[src/rtl/mem_arb_pkg.sv]
// mem_arb_pkg
// Shared definitions for the two-requester memory arbiter:
//   - state_t     : arbiter FSM states (IDLE, ACCESS, RESP)
//   - FETCH / LSU : requester index constants (bit positions in req_valid etc.)
//   - DEF_*       : default geometry (memory depth, address and data widths)
package mem_arb_pkg;

    typedef enum logic [1:0] {
        IDLE   = 2'd0,
        ACCESS = 2'd1,
        RESP   = 2'd2
    } state_t;

    localparam int FETCH = 0;
    localparam int LSU   = 1;

    localparam int DEF_DEPTH = 32;
    localparam int DEF_AW    = 32;
    localparam int DEF_DW    = 32;

endpackage

[src/rtl/mem_arbiter_if.sv]
// mem_arbiter_if
// Bundles the requester handshake, response and memory-side signals of the
// arbiter.
//   Requester -> arbiter : req_valid[1:0], req_we[1:0], req_addr0/1, req_wdata0/1
//   Arbiter -> requester : req_ready[1:0], rsp_valid[1:0], rsp_rdata, rsp_err
//   Arbiter -> memory    : mem_en, mem_we, mem_addr, mem_wdata
//   Memory -> arbiter    : mem_rdata (synchronous read, 1-cycle latency)
// Modports: slave = arbiter view, master = requester/memory environment view.
interface mem_arbiter_if #(
    parameter int AW    = 32,
    parameter int DW    = 32,
    parameter int DEPTH = 32
);
    localparam int MAW = (DEPTH > 1) ? $clog2(DEPTH) : 1;

    logic [1:0]     req_valid;
    logic [1:0]     req_we;
    logic [AW-1:0]  req_addr0;
    logic [AW-1:0]  req_addr1;
    logic [DW-1:0]  req_wdata0;
    logic [DW-1:0]  req_wdata1;
    logic [1:0]     req_ready;
    logic [1:0]     rsp_valid;
    logic [DW-1:0]  rsp_rdata;
    logic           rsp_err;
    logic           mem_en;
    logic           mem_we;
    logic [MAW-1:0] mem_addr;
    logic [DW-1:0]  mem_wdata;
    logic [DW-1:0]  mem_rdata;

    modport slave (
        input  req_valid, req_we, req_addr0, req_addr1, req_wdata0, req_wdata1,
        input  mem_rdata,
        output req_ready, rsp_valid, rsp_rdata, rsp_err,
        output mem_en, mem_we, mem_addr, mem_wdata
    );

    modport master (
        output req_valid, req_we, req_addr0, req_addr1, req_wdata0, req_wdata1,
        output mem_rdata,
        input  req_ready, rsp_valid, rsp_rdata, rsp_err,
        input  mem_en, mem_we, mem_addr, mem_wdata
    );

endinterface

[src/rtl/rr_arb2.sv]
// rr_arb2
// Two-way grant selection, purely combinational.
//   req[1:0]   : pending requests (bit 0 fetch, bit 1 load/store)
//   last_grant : index of the most recently granted requester
//   gnt[1:0]   : one-hot grant, zero when no request is pending
// Build option MEM_ARB_RR_EN: when defined, a tie goes to the requester that
// was not granted last; otherwise fetch always wins a tie.
module rr_arb2
    import mem_arb_pkg::*;
(
    input  logic [1:0] req,
    input  logic       last_grant,
    output logic [1:0] gnt
);

`ifdef MEM_ARB_RR_EN
    always_comb begin
        gnt = 2'b00;
        case (req)
            2'b01:   gnt = 2'b01;
            2'b10:   gnt = 2'b10;
            // Tie: favour whichever side did not win the previous accept.
            2'b11:   gnt = last_grant ? 2'b01 : 2'b10;
            default: gnt = 2'b00;
        endcase
    end
`else
    // Fixed priority has no use for history; sink it so the port stays uniform.
    logic w_unused_last_grant;
    assign w_unused_last_grant = last_grant;

    always_comb begin
        gnt = 2'b00;
        if (req[FETCH]) begin
            gnt[FETCH] = 1'b1;
        end else if (req[LSU]) begin
            gnt[LSU] = 1'b1;
        end
    end
`endif

endmodule

[src/rtl/mem_arbiter.sv]
// mem_arbiter
// Shares one synchronous-read memory between a fetch requester (index 0) and
// a load/store requester (index 1). Each access takes three cycles:
//   T   IDLE   : one request granted (req_ready one-hot), its fields latched
//   T+1 ACCESS : memory strobed if the address is in range
//   T+2 RESP   : rsp_valid pulsed for the granted requester with data/error
// Ports:
//   clk   : clock, all state changes on the rising edge
//   rst_n : synchronous active-low reset
//   bus   : mem_arbiter_if.slave (requester handshake + memory port)
// Build option MEM_ARB_RR_EN: round-robin tie-break using a last-grant
// register (reset to 1 so fetch wins the first tie); fixed priority otherwise.
module mem_arbiter
    import mem_arb_pkg::*;
#(
    parameter int DEPTH = DEF_DEPTH,
    parameter int AW    = DEF_AW,
    parameter int DW    = DEF_DW
) (
    input  logic          clk,
    input  logic          rst_n,
    mem_arbiter_if.slave  bus
);

    localparam int MAW = (DEPTH > 1) ? $clog2(DEPTH) : 1;

    state_t        r_state;
    state_t        w_state_next;
    logic          r_idx;
    logic          r_we;
    logic [AW-1:0] r_addr;
    logic [DW-1:0] r_wdata;

    logic [1:0]    w_gnt;
    logic          w_gnt_idx;
    logic          w_accept;
    logic          w_in_range;
    logic          w_last_grant;

`ifdef MEM_ARB_RR_EN
    logic          r_last_grant;

    always_ff @(posedge clk) begin
        if (!rst_n) begin
            r_last_grant <= 1'b1;
        end else if (w_accept) begin
            r_last_grant <= w_gnt_idx;
        end
    end

    assign w_last_grant = r_last_grant;
`else
    assign w_last_grant = 1'b1;
`endif

    rr_arb2 u_arb (
        .req        (bus.req_valid),
        .last_grant (w_last_grant),
        .gnt        (w_gnt)
    );

    assign w_gnt_idx = w_gnt[LSU];
    assign w_accept  = (r_state == IDLE) && rst_n && (w_gnt != 2'b00);
    // Full-width compare so stray upper address bits are flagged, not aliased.
    assign w_in_range = (r_addr < AW'(DEPTH));

    always_ff @(posedge clk) begin
        if (!rst_n) begin
            r_state <= IDLE;
            r_idx   <= 1'b0;
            r_we    <= 1'b0;
            r_addr  <= '0;
            r_wdata <= '0;
        end else begin
            r_state <= w_state_next;
            if (w_accept) begin
                r_idx   <= w_gnt_idx;
                r_we    <= bus.req_we[w_gnt_idx];
                r_addr  <= w_gnt_idx ? bus.req_addr1  : bus.req_addr0;
                r_wdata <= w_gnt_idx ? bus.req_wdata1 : bus.req_wdata0;
            end
        end
    end

    // Outputs are decoded from state and gated by rst_n so that every output
    // reads zero during a reset cycle, regardless of where the FSM was.
    always_comb begin
        w_state_next  = r_state;
        bus.req_ready = 2'b00;
        bus.rsp_valid = 2'b00;
        bus.rsp_rdata = '0;
        bus.rsp_err   = 1'b0;
        bus.mem_en    = 1'b0;
        bus.mem_we    = 1'b0;
        bus.mem_addr  = '0;
        bus.mem_wdata = '0;

        case (r_state)
            IDLE: begin
                if (rst_n) begin
                    bus.req_ready = w_gnt;
                end
                if (w_accept) begin
                    w_state_next = ACCESS;
                end
            end

            ACCESS: begin
                w_state_next = RESP;
                if (rst_n && w_in_range) begin
                    bus.mem_en    = 1'b1;
                    bus.mem_we    = r_we;
                    bus.mem_addr  = r_addr[MAW-1:0];
                    bus.mem_wdata = r_wdata;
                end
            end

            RESP: begin
                w_state_next = IDLE;
                if (rst_n) begin
                    bus.rsp_valid = r_idx ? 2'b10 : 2'b01;
                    bus.rsp_err   = !w_in_range;
                    // Memory data is only meaningful for an in-range read.
                    if (!r_we && w_in_range) begin
                        bus.rsp_rdata = bus.mem_rdata;
                    end
                end
            end

            default: w_state_next = IDLE;
        endcase
    end

endmodule

[src/flat_wrapper.sv]
// flat-port wrapper written by rule: the top's interface ports become plain ports
module mem_arbiter_flat import mem_arb_pkg::*;
#(
    parameter int DEPTH = DEF_DEPTH,
    parameter int AW    = DEF_AW,
    parameter int DW    = DEF_DW
)
  (clk, rst_n, bus_req_valid, bus_req_we, bus_req_addr0, bus_req_addr1, bus_req_wdata0, bus_req_wdata1, bus_mem_rdata, bus_req_ready, bus_rsp_valid, bus_rsp_rdata, bus_rsp_err, bus_mem_en, bus_mem_we, bus_mem_addr, bus_mem_wdata);
  mem_arbiter_if #(.AW(AW), .DW(DW), .DEPTH(DEPTH)) bus_i ();
  input  logic clk;
  input  logic rst_n;
  input wire logic [$bits(bus_i.req_valid)-1:0] bus_req_valid;
  input wire logic [$bits(bus_i.req_we)-1:0] bus_req_we;
  input wire logic [$bits(bus_i.req_addr0)-1:0] bus_req_addr0;
  input wire logic [$bits(bus_i.req_addr1)-1:0] bus_req_addr1;
  input wire logic [$bits(bus_i.req_wdata0)-1:0] bus_req_wdata0;
  input wire logic [$bits(bus_i.req_wdata1)-1:0] bus_req_wdata1;
  input wire logic [$bits(bus_i.mem_rdata)-1:0] bus_mem_rdata;
  output wire logic [$bits(bus_i.req_ready)-1:0] bus_req_ready;
  output wire logic [$bits(bus_i.rsp_valid)-1:0] bus_rsp_valid;
  output wire logic [$bits(bus_i.rsp_rdata)-1:0] bus_rsp_rdata;
  output wire logic [$bits(bus_i.rsp_err)-1:0] bus_rsp_err;
  output wire logic [$bits(bus_i.mem_en)-1:0] bus_mem_en;
  output wire logic [$bits(bus_i.mem_we)-1:0] bus_mem_we;
  output wire logic [$bits(bus_i.mem_addr)-1:0] bus_mem_addr;
  output wire logic [$bits(bus_i.mem_wdata)-1:0] bus_mem_wdata;
  assign bus_i.req_valid = bus_req_valid;
  assign bus_i.req_we = bus_req_we;
  assign bus_i.req_addr0 = bus_req_addr0;
  assign bus_i.req_addr1 = bus_req_addr1;
  assign bus_i.req_wdata0 = bus_req_wdata0;
  assign bus_i.req_wdata1 = bus_req_wdata1;
  assign bus_i.mem_rdata = bus_mem_rdata;
  assign bus_req_ready = bus_i.req_ready;
  assign bus_rsp_valid = bus_i.rsp_valid;
  assign bus_rsp_rdata = bus_i.rsp_rdata;
  assign bus_rsp_err = bus_i.rsp_err;
  assign bus_mem_en = bus_i.mem_en;
  assign bus_mem_we = bus_i.mem_we;
  assign bus_mem_addr = bus_i.mem_addr;
  assign bus_mem_wdata = bus_i.mem_wdata;
  mem_arbiter #(.DEPTH(DEPTH), .AW(AW), .DW(DW)) u_core (.clk(clk), .rst_n(rst_n), .bus(bus_i));
endmodule
[config.mk]
export PLATFORM = asap7
export DESIGN_NAME = mem_arbiter_flat
export DESIGN_NICKNAME = d
export VERILOG_FILES = /design/src/rtl/mem_arb_pkg.sv /design/src/rtl/mem_arbiter_if.sv /design/src/rtl/rr_arb2.sv /design/src/rtl/mem_arbiter.sv /design/src/flat_wrapper.sv
export SDC_FILE = /design/constraint.sdc
export NUM_CORES = 1
export LEC_CHECK = 0
export BUFFER_PORTS_ARGS = -buffer_cell BUFx2_ASAP7_75t_R
export CAP_MARGIN = 30
export CORE_AREA = 2 2 13.8 14
export CORNER = WC
export DETAILED_ROUTE_END_ITERATION = 8
export DIE_AREA = 0 0 15.8 16
export PLACE_DENSITY = 0.93
export SLEW_MARGIN = 20
export SYNTH_ARGS = -nofsm -noshare
export SYNTH_HDL_FRONTEND = slang
export SYNTH_SLANG_ARGS = --single-unit
[constraint.sdc]
# times in ps, capacitances in fF
create_clock -name clk -period 550 [get_ports clk]
set_input_delay 82.5 -clock clk [delete_from_list [all_inputs] [get_ports clk]]
set_output_delay 82.5 -clock clk [all_outputs]
set_load 1 [all_outputs]
Word-level counts from Yosys, hierarchy flattened
Cells that the tools add are included.
{"block": "op_classes", "addsub": 0, "mul": 0, "n_div": 0, "n_lt_le_gt_ge": 2, "n_eq_ne": 3, "shift": 0, "mux": 27, "bitwise_logic": 0, "reduce_logical": 8}
{"op": "2-to-1 mux 32 bit", "count": 7}
{"op": "< comparator 32 x 6 -> 1 bit (second input constant)", "count": 1}
{"op": "2-to-1 mux 2 bit", "count": 6}
{"op": "2-to-1 mux 1 bit", "count": 11}
{"op": "2-to-1 mux 5 bit", "count": 2}
{"op": "logical AND 1 bit", "count": 4}
{"op": "case mux 2 bit (2 select lines)", "count": 1}
{"op": "equality test 2 x 1 -> 1 bit (second input constant)", "count": 1}
{"op": "equality test 2 bit (second input constant)", "count": 1}
{"op": "zero test 1 bit", "count": 2}
{"op": "zero test 2 bit", "count": 1}
{"op": "< comparator 1 x 2 -> 1 bit (second input constant)", "count": 1}
{"op": "!= test 2 x 1 -> 1 bit (second input constant)", "count": 1}
{"op": "nonzero test 2 bit", "count": 1}
{"block": "totals", "ff_bits": 68, "latch_bits": 0, "mem_bits_rw": 0, "romBits": 0, "word_cells": 45, "n_memories": 0}

Longest topological paths before layout
Gate-level depths: netlist of run 1.
{"block": "depth", "depth_word": 6, "mapped_depth": 7, "mapped_depth_nobuf": 4}

Hierarchy
A second synthesis of run 1 with hierarchy kept.
{"block": "unflattened", "cells_unflattened": 632, "area_unflattened_um2": 72.856}
{"module": "mem_arbiter", "n_inst": 1, "cells_each": 629, "area_per_inst_um2": 72.579, "seq_area_each_um2": 19.829}
{"module": "rr_arb2", "n_inst": 1, "cells_each": 3, "area_per_inst_um2": 0.277, "seq_area_each_um2": 0.000}

Worst setup path after synthesis of run 1
No wires, ideal clock.
{"block": "synth_timing", "path_type": "flip-flop to output port", "startpoint": "reg u_core.r_addr[17]", "endpoint": "out bus_mem_addr[0]", "arrival_ps": 349.4, "required_ps": 467.5, "path_slack_ps": 118.1, "path_stages_with_launch": 7, "path_cell_list": "DFFHQNx1 > AND4x1 > AND5x1 > AND4x2 > BUFx12f > BUFx12f > AND3x2"}
{"block": "synth_via", "elab_chain_cells": 4}
{"element": "start, declared", "line": "mem_arbiter.sv:31", "source": "logic [AW-1:0] r_addr;"}
{"element": "start signal, assigned", "line": "mem_arbiter.sv:79", "source": "r_addr <= w_gnt_idx ? bus.req_addr1 : bus.req_addr0;"}
{"element": "< comparator 32 x 6 -> 1 bit", "line": "mem_arbiter.sv:65", "source": "assign w_in_range = (r_addr < AW'(DEPTH));"}
{"element": "logical AND 1 bit", "line": "mem_arbiter.sv:110", "source": "if (rst_n && w_in_range) begin"}
{"element": "2-to-1 mux 5 bit", "line": "mem_arbiter.sv:110"}
{"element": "2-to-1 mux 5 bit", "line": "mem_arbiter.sv:98", "source": "case (r_state)"}
{"element": "end, declared", "line": "flat_wrapper.sv:25", "source": "output wire logic [$bits(bus_i.mem_addr)-1:0] bus_mem_addr;"}
Every way passes these cells.

Final worst setup path of run 1
{"block": "layout_timing", "startpoint": "reg u_core.r_addr[26]", "endpoint": "out bus_mem_wdata[5]"}
{"block": "layout_via", "elab_chain_cells": 4}
{"element": "< comparator 32 x 6 -> 1 bit", "line": "mem_arbiter.sv:65"}
{"element": "logical AND 1 bit", "line": "mem_arbiter.sv:110"}
{"element": "2-to-1 mux 32 bit", "line": "mem_arbiter.sv:110"}
{"element": "2-to-1 mux 32 bit", "line": "mem_arbiter.sv:98"}
{"element": "end, declared", "line": "flat_wrapper.sv:26", "source": "output wire logic [$bits(bus_i.mem_wdata)-1:0] bus_mem_wdata;"}
Every way passes these cells.

==> impl_results.md, run 1 <==
- Status: finished with violations
- Failing checks: setup timing
- Fin crit share: 105%
- Post-layout power: 0.315 mW
- Slowest-stage cell, CP: DFFHQNx1
- Ant. Diodes: 0
- Slew @ Worst Pin: around 200 ps
- Most frequent cells in the layout: 181 x BUFx2, 72 x BUFx3, 71 x AND3x1, 68 x AND3x2, 68 x DFFHQNx1
- Max clock buf depth: 2
- Top post-synthesis cells by area: DFFHQNx1 30%, BUFx2 12%, OA211x2 11%, AND3x2 11%, AND3x1 9.4%
- Largest net degree at the start of global routing: between 80 and 90
- Simple-gate share of the synthesized area: 30.9%
- WL final: around 1.8 mm
- Post-route setup slack: -28.0 ps
- Wl on M2: around 640 um
- Register area share after synthesis: roughly 30%
- Synthesized-area fraction occupied by adder cells: 0%
- Kind of critical path: reg2out
- Relative slew slack: between 30% and 40%
- Clock latency at the later pin of the worst-skew pair: 91 ps
- Total GRT Usage: 8.36%
- CTS Sinks: between 60 and 70
- Slew Viols, Final: 0
- Yosys cell types: 17
- Mapped cell area: 66.1 um2
- Overflow after GRT: 0
- Gpl congestion: 0.615
- CTS tree: built
- Power Density: about 4000 mW/mm2
- Hold WC Path Type: in2reg
- Row count: 43
- Reported net switching power: 0.0809 mW
- Share of cells above drive strength 1: between 50% and 60%
- Clk pwr share: about a third
- Register area: about 20 um2
- Number of global-route vias before repair: approximately 5,000
- Worst hold stages: 3
- Largest family of logic cells by synthesized area: simple AND/OR/NAND/NOR gates
- Comb pwr share: between 20% and 30%
- Sw Share: between 20 and 30%
- Sequential Power Share: 43.5%
- M4 WL: 304 um
- Drt via density: about 6.7
- Avg Inst Size Synth: 0.113 um2
- CP peak stage delay: around 87 ps
- Crit-path cells: AND4x1 > AND5x1 > AND4x2 > BUFx6f > AND3x2 > BUFx3
- Area growth syn-to-layout: 22.3%
- Setup violators final: 72
- Clk slew on worst S/H paths: 35 ps
- First-pass GRT wire length: around 2.7 mm
- Die X: 15.8 um
- Commonest non-fill, non-tap cell in the layout: BUFx2
- Synth Warn #: 1
- Net Count, Synth: 751
- Initial Util: 48.6%
- Synthesized flop and latch total: 68
- CP startpoint kind: flop
- CP Max Fanout: 20
- Core area: 136 um2
- Root Driver: BUFx4
- CTS buffer count: 9
- Minimum clock period: 578 ps
- Final HPWL DP: 1.46 mm
- Residual DRC: 0
- H-tree Lvls: 3
- Die area: roughly 250 um2
- M3 Wirelength: 740 um
- Synthesized instance count: 585
- Worst path required time: 468 ps
- Place WS: 57.4 ps
- Skew final: roughly 5.6 ps
- Drt first pass iters: 3
- Fmax: 1.73 GHz
- Multi-input gate area in the final layout: 33.9 um2
- Yosys top cell by area: DFFHQNx1
- Io pins: 242
- Die Y: roughly 16 um
- Internal: ~0.23 mW
- Yosys top cell area share: 30.0%
- Worst Reg-to-Reg Cells: 5
- CP Data Arrival Time: approximately 500 ps
- DRT iter0 DRCs: about 190
- Unrepaired setup endpoints after global routing: yes
- Pleak: 1170 nW
- Maxcap violations: 0
- Compound-Gate Fraction of Synth Area: 20.4%
- Xor and xnor area share after synthesis: 0%
- Antenna Nets Post-Route: 0
- Peak supply drop: ~2.4 mV
- Nets: between 800 and 900
- Via count: 5,521
- Port buffer count: 241
- WL/cell: between 2 and 2.5 um
- Fillers: 712
- Hold Vio Cnt, Final: 0
- Critical Path Sink Type: output port
==> cells in the mapped netlist (all sizes together) <==
library cell and number:
AND3 139, DFFHQN 68, AND2 4, OA21 1, NAND2 66, OAI21 1, BUF 122, AND4 6
NOR2 3, AO21 65, INV 43, AND5 2, OA211 65
==> sequential cells by signal, indices dropped and copies added (netlist names) <==
signal,count
u_core.r_addr,32
u_core.r_wdata,32
u_core.r_idx,1
u_core.r_we,1
u_core.r_state,2
==> power groups by stage <==
stage	logic [mW]	clock network [mW]	registers (mW)
3_5_place_dp	0.0730	0	0.141
3_3_place_gp	0.0724	0	0.141
6_report	0.0746	0.103	0.137
4_1_cts	0.0744	0.104	0.137
5_1_grt	0.0785	0.108	0.137
2_1_floorplan	0.0654	0	0.141
==> critical path, delay by kind of cell (launching register included) <==
| family | cells | cell delay, ps |
|---|---|---|
| buf+inv | 2 | 77 |
| flops | 1 | 87 |
| simple gates | 4 | 235 |
==> metal layers <==
layer	share of wire, %	GRT usage, %
M6	0	0
M5	8.1	4.43
M3	40	14.4
M7	0	0
M4	17	5.64
M2	35	17.1
==> logic make-up (layout without fill, tap and decap cells) <==
group	after synthesis	in the layout
AOI/OAI and AO/OA	132	132
and+or+nand+nor	220	220
DFF	68	68
buffers and inverters	165	317
==> area by class of cell <==
class,instances,share of cell area (%)
Multi-Input combinational cell,352,41.9
Tap cell,86,3.10
Inverter,43,2.35
Timing Repair Buffer,258,25.2
Sequential cell,68,24.5
Clock inverter,3,0.307
Clock buffer,13,2.56
==> stage by stage <==
step | TNS, ps | cells | hold slack, ps | utilization [%] | area, um2
floorplan | 0 | 585 | 118 | - | 66.1
global placement | 0 | 803 | 122 | 56.5 | 76.9
detailed placement | 0 | 803 | 123 | 56.5 | 76.9
CTS | -1576 | 823 | 62.6 | 59.4 | 80.8
global route | -2779 | 823 | 59.6 | 59.4 | 80.8
finish | -1465 | 823 | 65.9 | 59.4 | 80.8
==> final timing paths <==
check / startpoint / to / slack, ps
setup reg to reg: u_core.r_state[1]$_SDFFE_PN0P_ / u_core.r_wdata[13]$_SDFFE_PN0P_ / 147
hold reg to reg: u_core.r_idx$_SDFFE_PN0P_ / u_core.r_idx$_SDFFE_PN0P_ / 123
hold / removal: bus_req_addr0[23] / u_core.r_addr[23]$_SDFFE_PN0P_ / 66
setup / recovery: u_core.r_addr[26]$_SDFFE_PN0P_ / bus_mem_wdata[5] / -28
==> repair_timing <==
item	CTS	global route
gates resized for setup	78	0
hold buffers	0	0
endpoints found under the hold margin	0	0
endpoints found under the setup margin	72	72
setup buffers	4	0
pin swaps	4	2
(Power assumes the default switching activity.)
==> run 2: changes to the inputs <==
--- a/config.mk
+++ b/config.mk
@@ -7,10 +7,10 @@
 export LEC_CHECK = 0
 export BUFFER_PORTS_ARGS = -buffer_cell BUFx2_ASAP7_75t_R
 export CAP_MARGIN = 30
-export CORE_AREA = 2 2 13.8 14
+export CORE_AREA = 1.5 1.5 13.3 13.5
 export CORNER = WC
 export DETAILED_ROUTE_END_ITERATION = 8
-export DIE_AREA = 0 0 15.8 16
+export DIE_AREA = 0 0 14.8 15
 export PLACE_DENSITY = 0.93
 export SLEW_MARGIN = 20
 export SYNTH_ARGS = -nofsm -noshare
==> run 2 against run 1 <==
Net effect: non-clock buffer count grew 15; setup slack lost 10 ps; routed wire length shrank 4.9%; critical path depth grew 2; total power grew 2.8%; combinational power grew 4.2%; the flow still finishes with violations (setup timing); via count grew 2.9%; global-route usage grew 0.67 points; sequential cell count is the same; register-to-register slack gained 18 ps.
==> impl_results.md, run 2 (synthesis results as in run 1) <==
- Number of global-route vias before repair: 5,294 (+5.8%)
- H-tree Lvls: 3 (unchanged)
- Failing checks: setup timing
- Antenna Nets Post-Route: 0 (unchanged)
- Worst path required time: 468 ps (about the same)
- Most frequent cells in the layout: 198 x BUFx2, 71 x AND3x1, 68 x AND3x2, 68 x DFFHQNx1, 66 x NAND2x1
- Initial Util: 47.2% (-1.3 points)
- Drt first pass iters: 4 (+1)
- Via count: 5,679 (+2.9%)
- Gpl congestion: 0.646 (+5.1%)
- Reported net switching power: 0.0799 mW (-1.2%)
- Overflow after GRT: 0 (unchanged)
- Core area: 140 um2 (+2.8%)
- Area growth syn-to-layout: 26.3%
- M3 Wirelength: 763 um (+3.1%)
- Total GRT Usage: 9.04% (+0.67 points)
- Clk pwr share: 33.7% (+0.9 points)
- CTS buffer count: 9 (unchanged)
- DRT iter0 DRCs: 167 (-10%)
- CP Data Arrival Time: 506 ps (+10 ps)
- CTS Sinks: 68 (unchanged)
- Root Driver: BUFx4
- CP startpoint kind: flop
- Post-route setup slack: -38.4 ps (-10.5 ps)
- Hold WC Path Type: in2reg
- Fmax: 1.70 GHz (-1.8%)
- Drt via density: 6.76 (+0.78%)
- Hold Vio Cnt, Final: 0 (unchanged)
- Power Density: 3880 mW/mm2 (-0.45%)
- Kind of critical path: reg2out
- Crit-path cells: AND4x1 > AND5x1 > AND4x2 > BUFx6f > BUFx3 > BUFx2 > AND3x2 > BUFx3
- Wl on M2: 604 um (-5.9%)
- Residual DRC: 0 (unchanged)
- Ant. Diodes: 0 (unchanged)
- Most Frequent Cell on Critical Path: BUFx3
- Peak supply drop: 1.49 mV (-37%)
- Post-layout power: 0.323 mW (+2.8%)
- WL/cell: 2.08 um (-6.8%)
- First-pass GRT wire length: 2.60 mm (-4.4%)
- WL final: 1.75 mm (-4.9%)
- Die X: 14.8 um (-6.3%)
- Max clock buf depth: 2 (unchanged)
- Slew Viols, Final: 0 (unchanged)
- Cell Area, Placed: 77.1 um2 (+0.25%)
- Fin crit share: 107% (+1.9 points)
- Largest net degree at the start of global routing: 84 (-1.2%)
- Die Y: 15 um (-6.3%)
- Final Util: 59.7% (+0.28 points)
- Minimum clock period: 588 ps (+10.5 ps)
- Internal: 0.242 mW (+4.2%)
- Relative slew slack: 35.4% (-0.63 points)
- CP peak stage delay: 89 ps (+2 ps)
- Pleak: 1280 nW (+9.3%)
- Final HPWL DP: 1.32 mm (-9.4%)
- Io pins: 242 (unchanged)
- Setup violators final: 71 (-1.4%)
- Sw Share: 24.7% (-1.0 points)
- Clk slew on worst S/H paths: 33 ps (-2 ps)
- Port buffer count: 241 (unchanged)
- Place WS: 38.3 ps (-19.1 ps)
- Skew final: 5.28 ps (-0.351 ps)
- Die area: 222 um2 (-12%)
- Comb pwr share: 24.0% (+0.3 points)
- Slew @ Worst Pin: 207 ps (+2.03 ps)
- CP Max Fanout: 3 (-85%)
- CTS tree: built
- Row count: 44 (+2.3%)
- Sequential Power Share: 42.3% (-1.2 points)
- M4 WL: 261 um (-14%)
- Post-route cell area: 83.4 um2 (+3.3%)
- Critical Path Sink Type: output port
- Nets: 913 (+1.7%)
- Share of cells above drive strength 1: 57.2% (+1.0 points)
- Unrepaired setup endpoints after global routing: yes
- Clock latency at the later pin of the worst-skew pair: 89 ps (about the same)
- Largest regs: u_core.r_addr (32), u_core.r_wdata (32), u_core.r_state (2)
- Status: finished with violations
- Hold_buf cts: 0 (unchanged)
- Slowest-stage cell, CP: DFFHQNx1
- Maxcap violations: 0 (unchanged)
- Commonest non-fill, non-tap cell in the layout: BUFx2
run 2: cell types whose count changed in the layout (fill, tap and decap cells not counted):
cell / delta
BUFx10: +1
BUFx12f: +7
BUFx2: +17
BUFx3: -9
BUFx4f: +2
BUFx5: -2
BUFx6f: +2
INVx3: -2
INVx5: -1
NOR2x1: -1
NOR2x2: +1
run 2: path summary, 6_finish.rpt:
kind	startpoint	to	slack [ps]	cells past startpoint
setup / recovery	u_core.r_addr[9]$_SDFFE_PN0P_	bus_mem_addr[3]	-38	8
hold / removal	rst_n	u_core.r_idx$_SDFFE_PN0P_	26	2
setup reg to reg	u_core.r_state[1]$_SDFFE_PN0P_	u_core.r_wdata[2]$_SDFFE_PN0P_	164	5
hold reg to reg	u_core.r_idx$_SDFFE_PN0P_	u_core.r_idx$_SDFFE_PN0P_	123	2
run 2: cell type report:
class / instances / area, um2
fillers: 691 / 56.4
multi-input cells: 352 / 33.9
repair buffers: 273 / 22.7
flip-flops and latches: 68 / 19.8
well taps: 88 / 2.57
clock buffers: 16 / 2.46
inverters: 43 / 1.90
run 2: critical path: cells and delay by family, from the launching register on:
kind	cells	cell delay [ps]
buf+inv	4	116
simple gates	4	210
flops	1	89
run 2: repair_timing:
action	in CTS	in global routing
pin swaps	18	7
gates cloned	3	1
endpoints found under the setup margin	72	72
setup buffers	6	7
gates resized for setup	82	5
run 2: metal layers:
layer,global-route usage (%),share of wire [%]
M2,19.0,35
M3,16.9,44
M4,4.32,15
M5,4.13,6.6
M6,0,0
M7,0,0
run 2: metrics by stage:
step / std cells / TNS (ps) / hold WS [ps]
floorplan: 585 / 0 / 118
global placement: 807 / 0 / 121
detailed placement: 807 / 0 / 121
CTS: 832 / -2304 / 23.5
global route: 840 / -3283 / 21.5
finish: 840 / -1952 / 26.2
run 2: power by group through the flow:
stage               Sequential [mW]  Combinational, mW  Clock [mW]
floorplan                     0.141             0.0654           0
global placement              0.141             0.0729           0
detailed placement            0.141             0.0737           0
CTS                           0.137             0.0759       0.110
global route                  0.138             0.0820       0.113
finish                        0.137             0.0777       0.109
==> run 3: changes to the inputs <==
--- a/config.mk
+++ b/config.mk
@@ -16,3 +16,4 @@
 export SYNTH_ARGS = -nofsm -noshare
 export SYNTH_HDL_FRONTEND = slang
 export SYNTH_SLANG_ARGS = --single-unit
+export TNS_END_PERCENT = 1
==> run 3 against run 2 <==
Net effect: the flow still finishes with violations (setup timing); count of clock-buffer cells in the layout unchanged; clock skew down 0.26 ps; register-to-register slack worse by 4 ps; clock power about the same; die area unchanged; routed wire length up 0.11%; sequential power about the same.
==> impl_results.md, run 3 (synthesis results as in run 1) <==
- Pleak: 1280 nW (-0.14%)
- Most frequent cells in the layout: 198 x BUFx2, 71 x AND3x1, 68 x AND3x2, 68 x DFFHQNx1, 66 x NAND2x1
- CP startpoint kind: flop
- Core area: 140 um2 (unchanged)
- Drt via density: 6.73 (-0.53%)
- Die area: 222 um2 (unchanged)
- Nets: 913 (unchanged)
- CTS tree: built
- WL final: 1.75 mm (+0.11%)
- Most Frequent Cell on Critical Path: BUFx3
- Area growth syn-to-layout: 26.2% (about the same)
- Status: finished with violations
- Residual DRC: 0 (unchanged)
- Root Driver: BUFx4
- Worst path top cell family by delay: simple AND/OR/NAND/NOR gates
- Die Y: 15 um (unchanged)
- Multi-input gate area in the final layout: 33.9 um2 (-0.17%)
- Largest net degree at the start of global routing: 84 (unchanged)
- Post-route setup slack: -38.7 ps (-0.248 ps)
- Drt first pass iters: 4 (unchanged)
- Slew @ Worst Pin: 213 ps (+6.19 ps)
- Register area: 19.8 um2 (unchanged)
- Relative slew slack: 33.5% (-1.9 points)
- Ant. Diodes: 0 (unchanged)
- Clk slew on worst S/H paths: 32 ps (about the same)
- WL/cell: 2.08 um (+0.11%)
- Overflow after GRT: 0 (unchanged)
- Power Density: 3880 mW/mm2 (about the same)
- Commonest non-fill, non-tap cell in the layout: BUFx2
- Critical Path Sink Type: output port
- Port buffer count: 241 (unchanged)
- Peak supply drop: 1.48 mV (-0.53%)
- H-tree Lvls: 3 (unchanged)
- Clock latency at the later pin of the worst-skew pair: 89 ps (about the same)
- Hold WC Path Type: in2reg
- Hold_ws: 26.2 ps (+0.0278 ps)
- Hold_buf cts: 0 (unchanged)
- Fmax: 1.70 GHz (about the same)
- CP Data Arrival Time: 506 ps (about the same)
- Buf+Inv Stages, Crit Path: 4 (unchanged)
- DRT iter0 DRCs: 181 (+8.4%)
- CTS buffer count: 9 (unchanged)
- Crit-path cells: AND4x1 > AND5x1 > AND4x2 > BUFx6f > BUFx3 > BUFx2 > AND3x2 > BUFx3
- Kind of critical path: reg2out
- Worst path required time: 468 ps (about the same)
- Total GRT Usage: 9.04% (unchanged)
- Io pins: 242 (unchanged)
- Skew final: 5.02 ps (-0.256 ps)
- Slew Viols, Final: 0 (unchanged)
- Final Util: 59.6% (about the same)
- Failing checks: setup timing
- Hold Vio Cnt, Final: 0 (unchanged)
- Antenna Nets Post-Route: 0 (unchanged)
- Fin crit share: 107% (about the same)
- CTS Sinks: 68 (unchanged)
- First-pass GRT wire length: 2.60 mm (unchanged)
- Final HPWL DP: 1.32 mm (unchanged)
- Initial Util: 47.2% (unchanged)
- Gpl congestion: 0.646 (unchanged)
- Unrepaired setup endpoints after global routing: yes
- Via count: 5,649 (-0.53%)
- Setup violators final: 71 (unchanged)
- Fillers: 690 (-0.14%)
- Die X: 14.8 um (unchanged)
- Max clock buf depth: 2 (unchanged)
- Slowest-stage cell, CP: DFFHQNx1
- CP Max Fanout: 3 (unchanged)
- CP peak stage delay: 89 ps (about the same)
- Maxcap violations: 0 (unchanged)
- Largest regs: u_core.r_addr (32), u_core.r_wdata (32), u_core.r_state (2)
- Row count: 44 (unchanged)
- Minimum clock period: 589 ps (+0.248 ps)
- Number of global-route vias before repair: 5,298 (+0.076%)
- Share of cells above drive strength 1: 57.0% (-0.13 points)
==> run 3: changes by cell type in the layout (fill, tap and decap cells not counted) <==
cell / previous run / this run
NOR2x1: 2 / 3
NOR2x2: 1 / 0
==> run 3: per-stage QoR <==
| step | power (mW) | setup TNS (ps) | std cells | area [um2] | worst slack (ps) |
|---|---|---|---|---|---|
| floorplan | 0.206 | 0 | 585 | 66.1 | 118 |
| CTS | 0.323 | -2304 | 832 | 82.5 | -43.2 |
| detailed placement | 0.215 | 0 | 807 | 77.1 | 38.3 |
| global placement | 0.214 | 0 | 807 | 77.1 | 39.7 |
| global route | 0.333 | -3276 | 840 | 83.4 | -57.0 |
| finish | 0.323 | -1977 | 840 | 83.4 | -38.7 |
==> run 3: worst paths after layout <==
path | from | endpoint | slack [ps] | cells after the start
worst max-delay path | u_core.r_addr[9]$_SDFFE_PN0P_ | bus_mem_addr[3] | -39 | 8
worst min-delay path | rst_n | u_core.r_idx$_SDFFE_PN0P_ | 26 | 2
worst max register to register | u_core.r_state[1]$_SDFFE_PN0P_ | u_core.r_wdata[2]$_SDFFE_PN0P_ | 161 | 5
worst min register to register | u_core.r_idx$_SDFFE_PN0P_ | u_core.r_idx$_SDFFE_PN0P_ | 123 | 2
==> run 3: layer usage <==
metal | GRT usage [%] | vias to the layer above | routed length, um
M6 | 0 | 0 | 0
M1 | - | 2271 | -
M5 | 4.13 | 0 | 119
M3 | 16.9 | 438 | 763
M2 | 19.0 | 2830 | 608
M7 | 0 | - | 0
M4 | 4.32 | 110 | 257
==> run 3: power breakdown <==
part / switching [mW] / internal, mW / total [mW]
sequential: 0.00698 / 0.130 / 0.137
clock: 0.0400 / 0.0686 / 0.109
combinational: 0.0328 / 0.0438 / 0.0777
==> run 3: area by class of cell <==
cell class                 instances  area share, %
sequential                        68           23.8
tap                               88           3.08
clock buffer                      16           2.96
timing repair buffer             273           27.3
multi-input combinational        352           40.6
inverter                          43           2.27
==> run 3: timing repair <==
item	4_1_cts	5_1_grt
resized for setup	81	5
pin swaps	20	5
setup endpoints to repair	72	72
setup buffers	6	7
endpoints found under the hold margin	0	0
gates cloned	3	1
==> run 3: worst reg2reg max path, stage by stage, from the launching register on <==
cell and delay [ps]:
DFFHQNx1 90, AND3x1 57, OAI21x1 29, BUFx3 89
NAND2x1 59, OA211x2 46
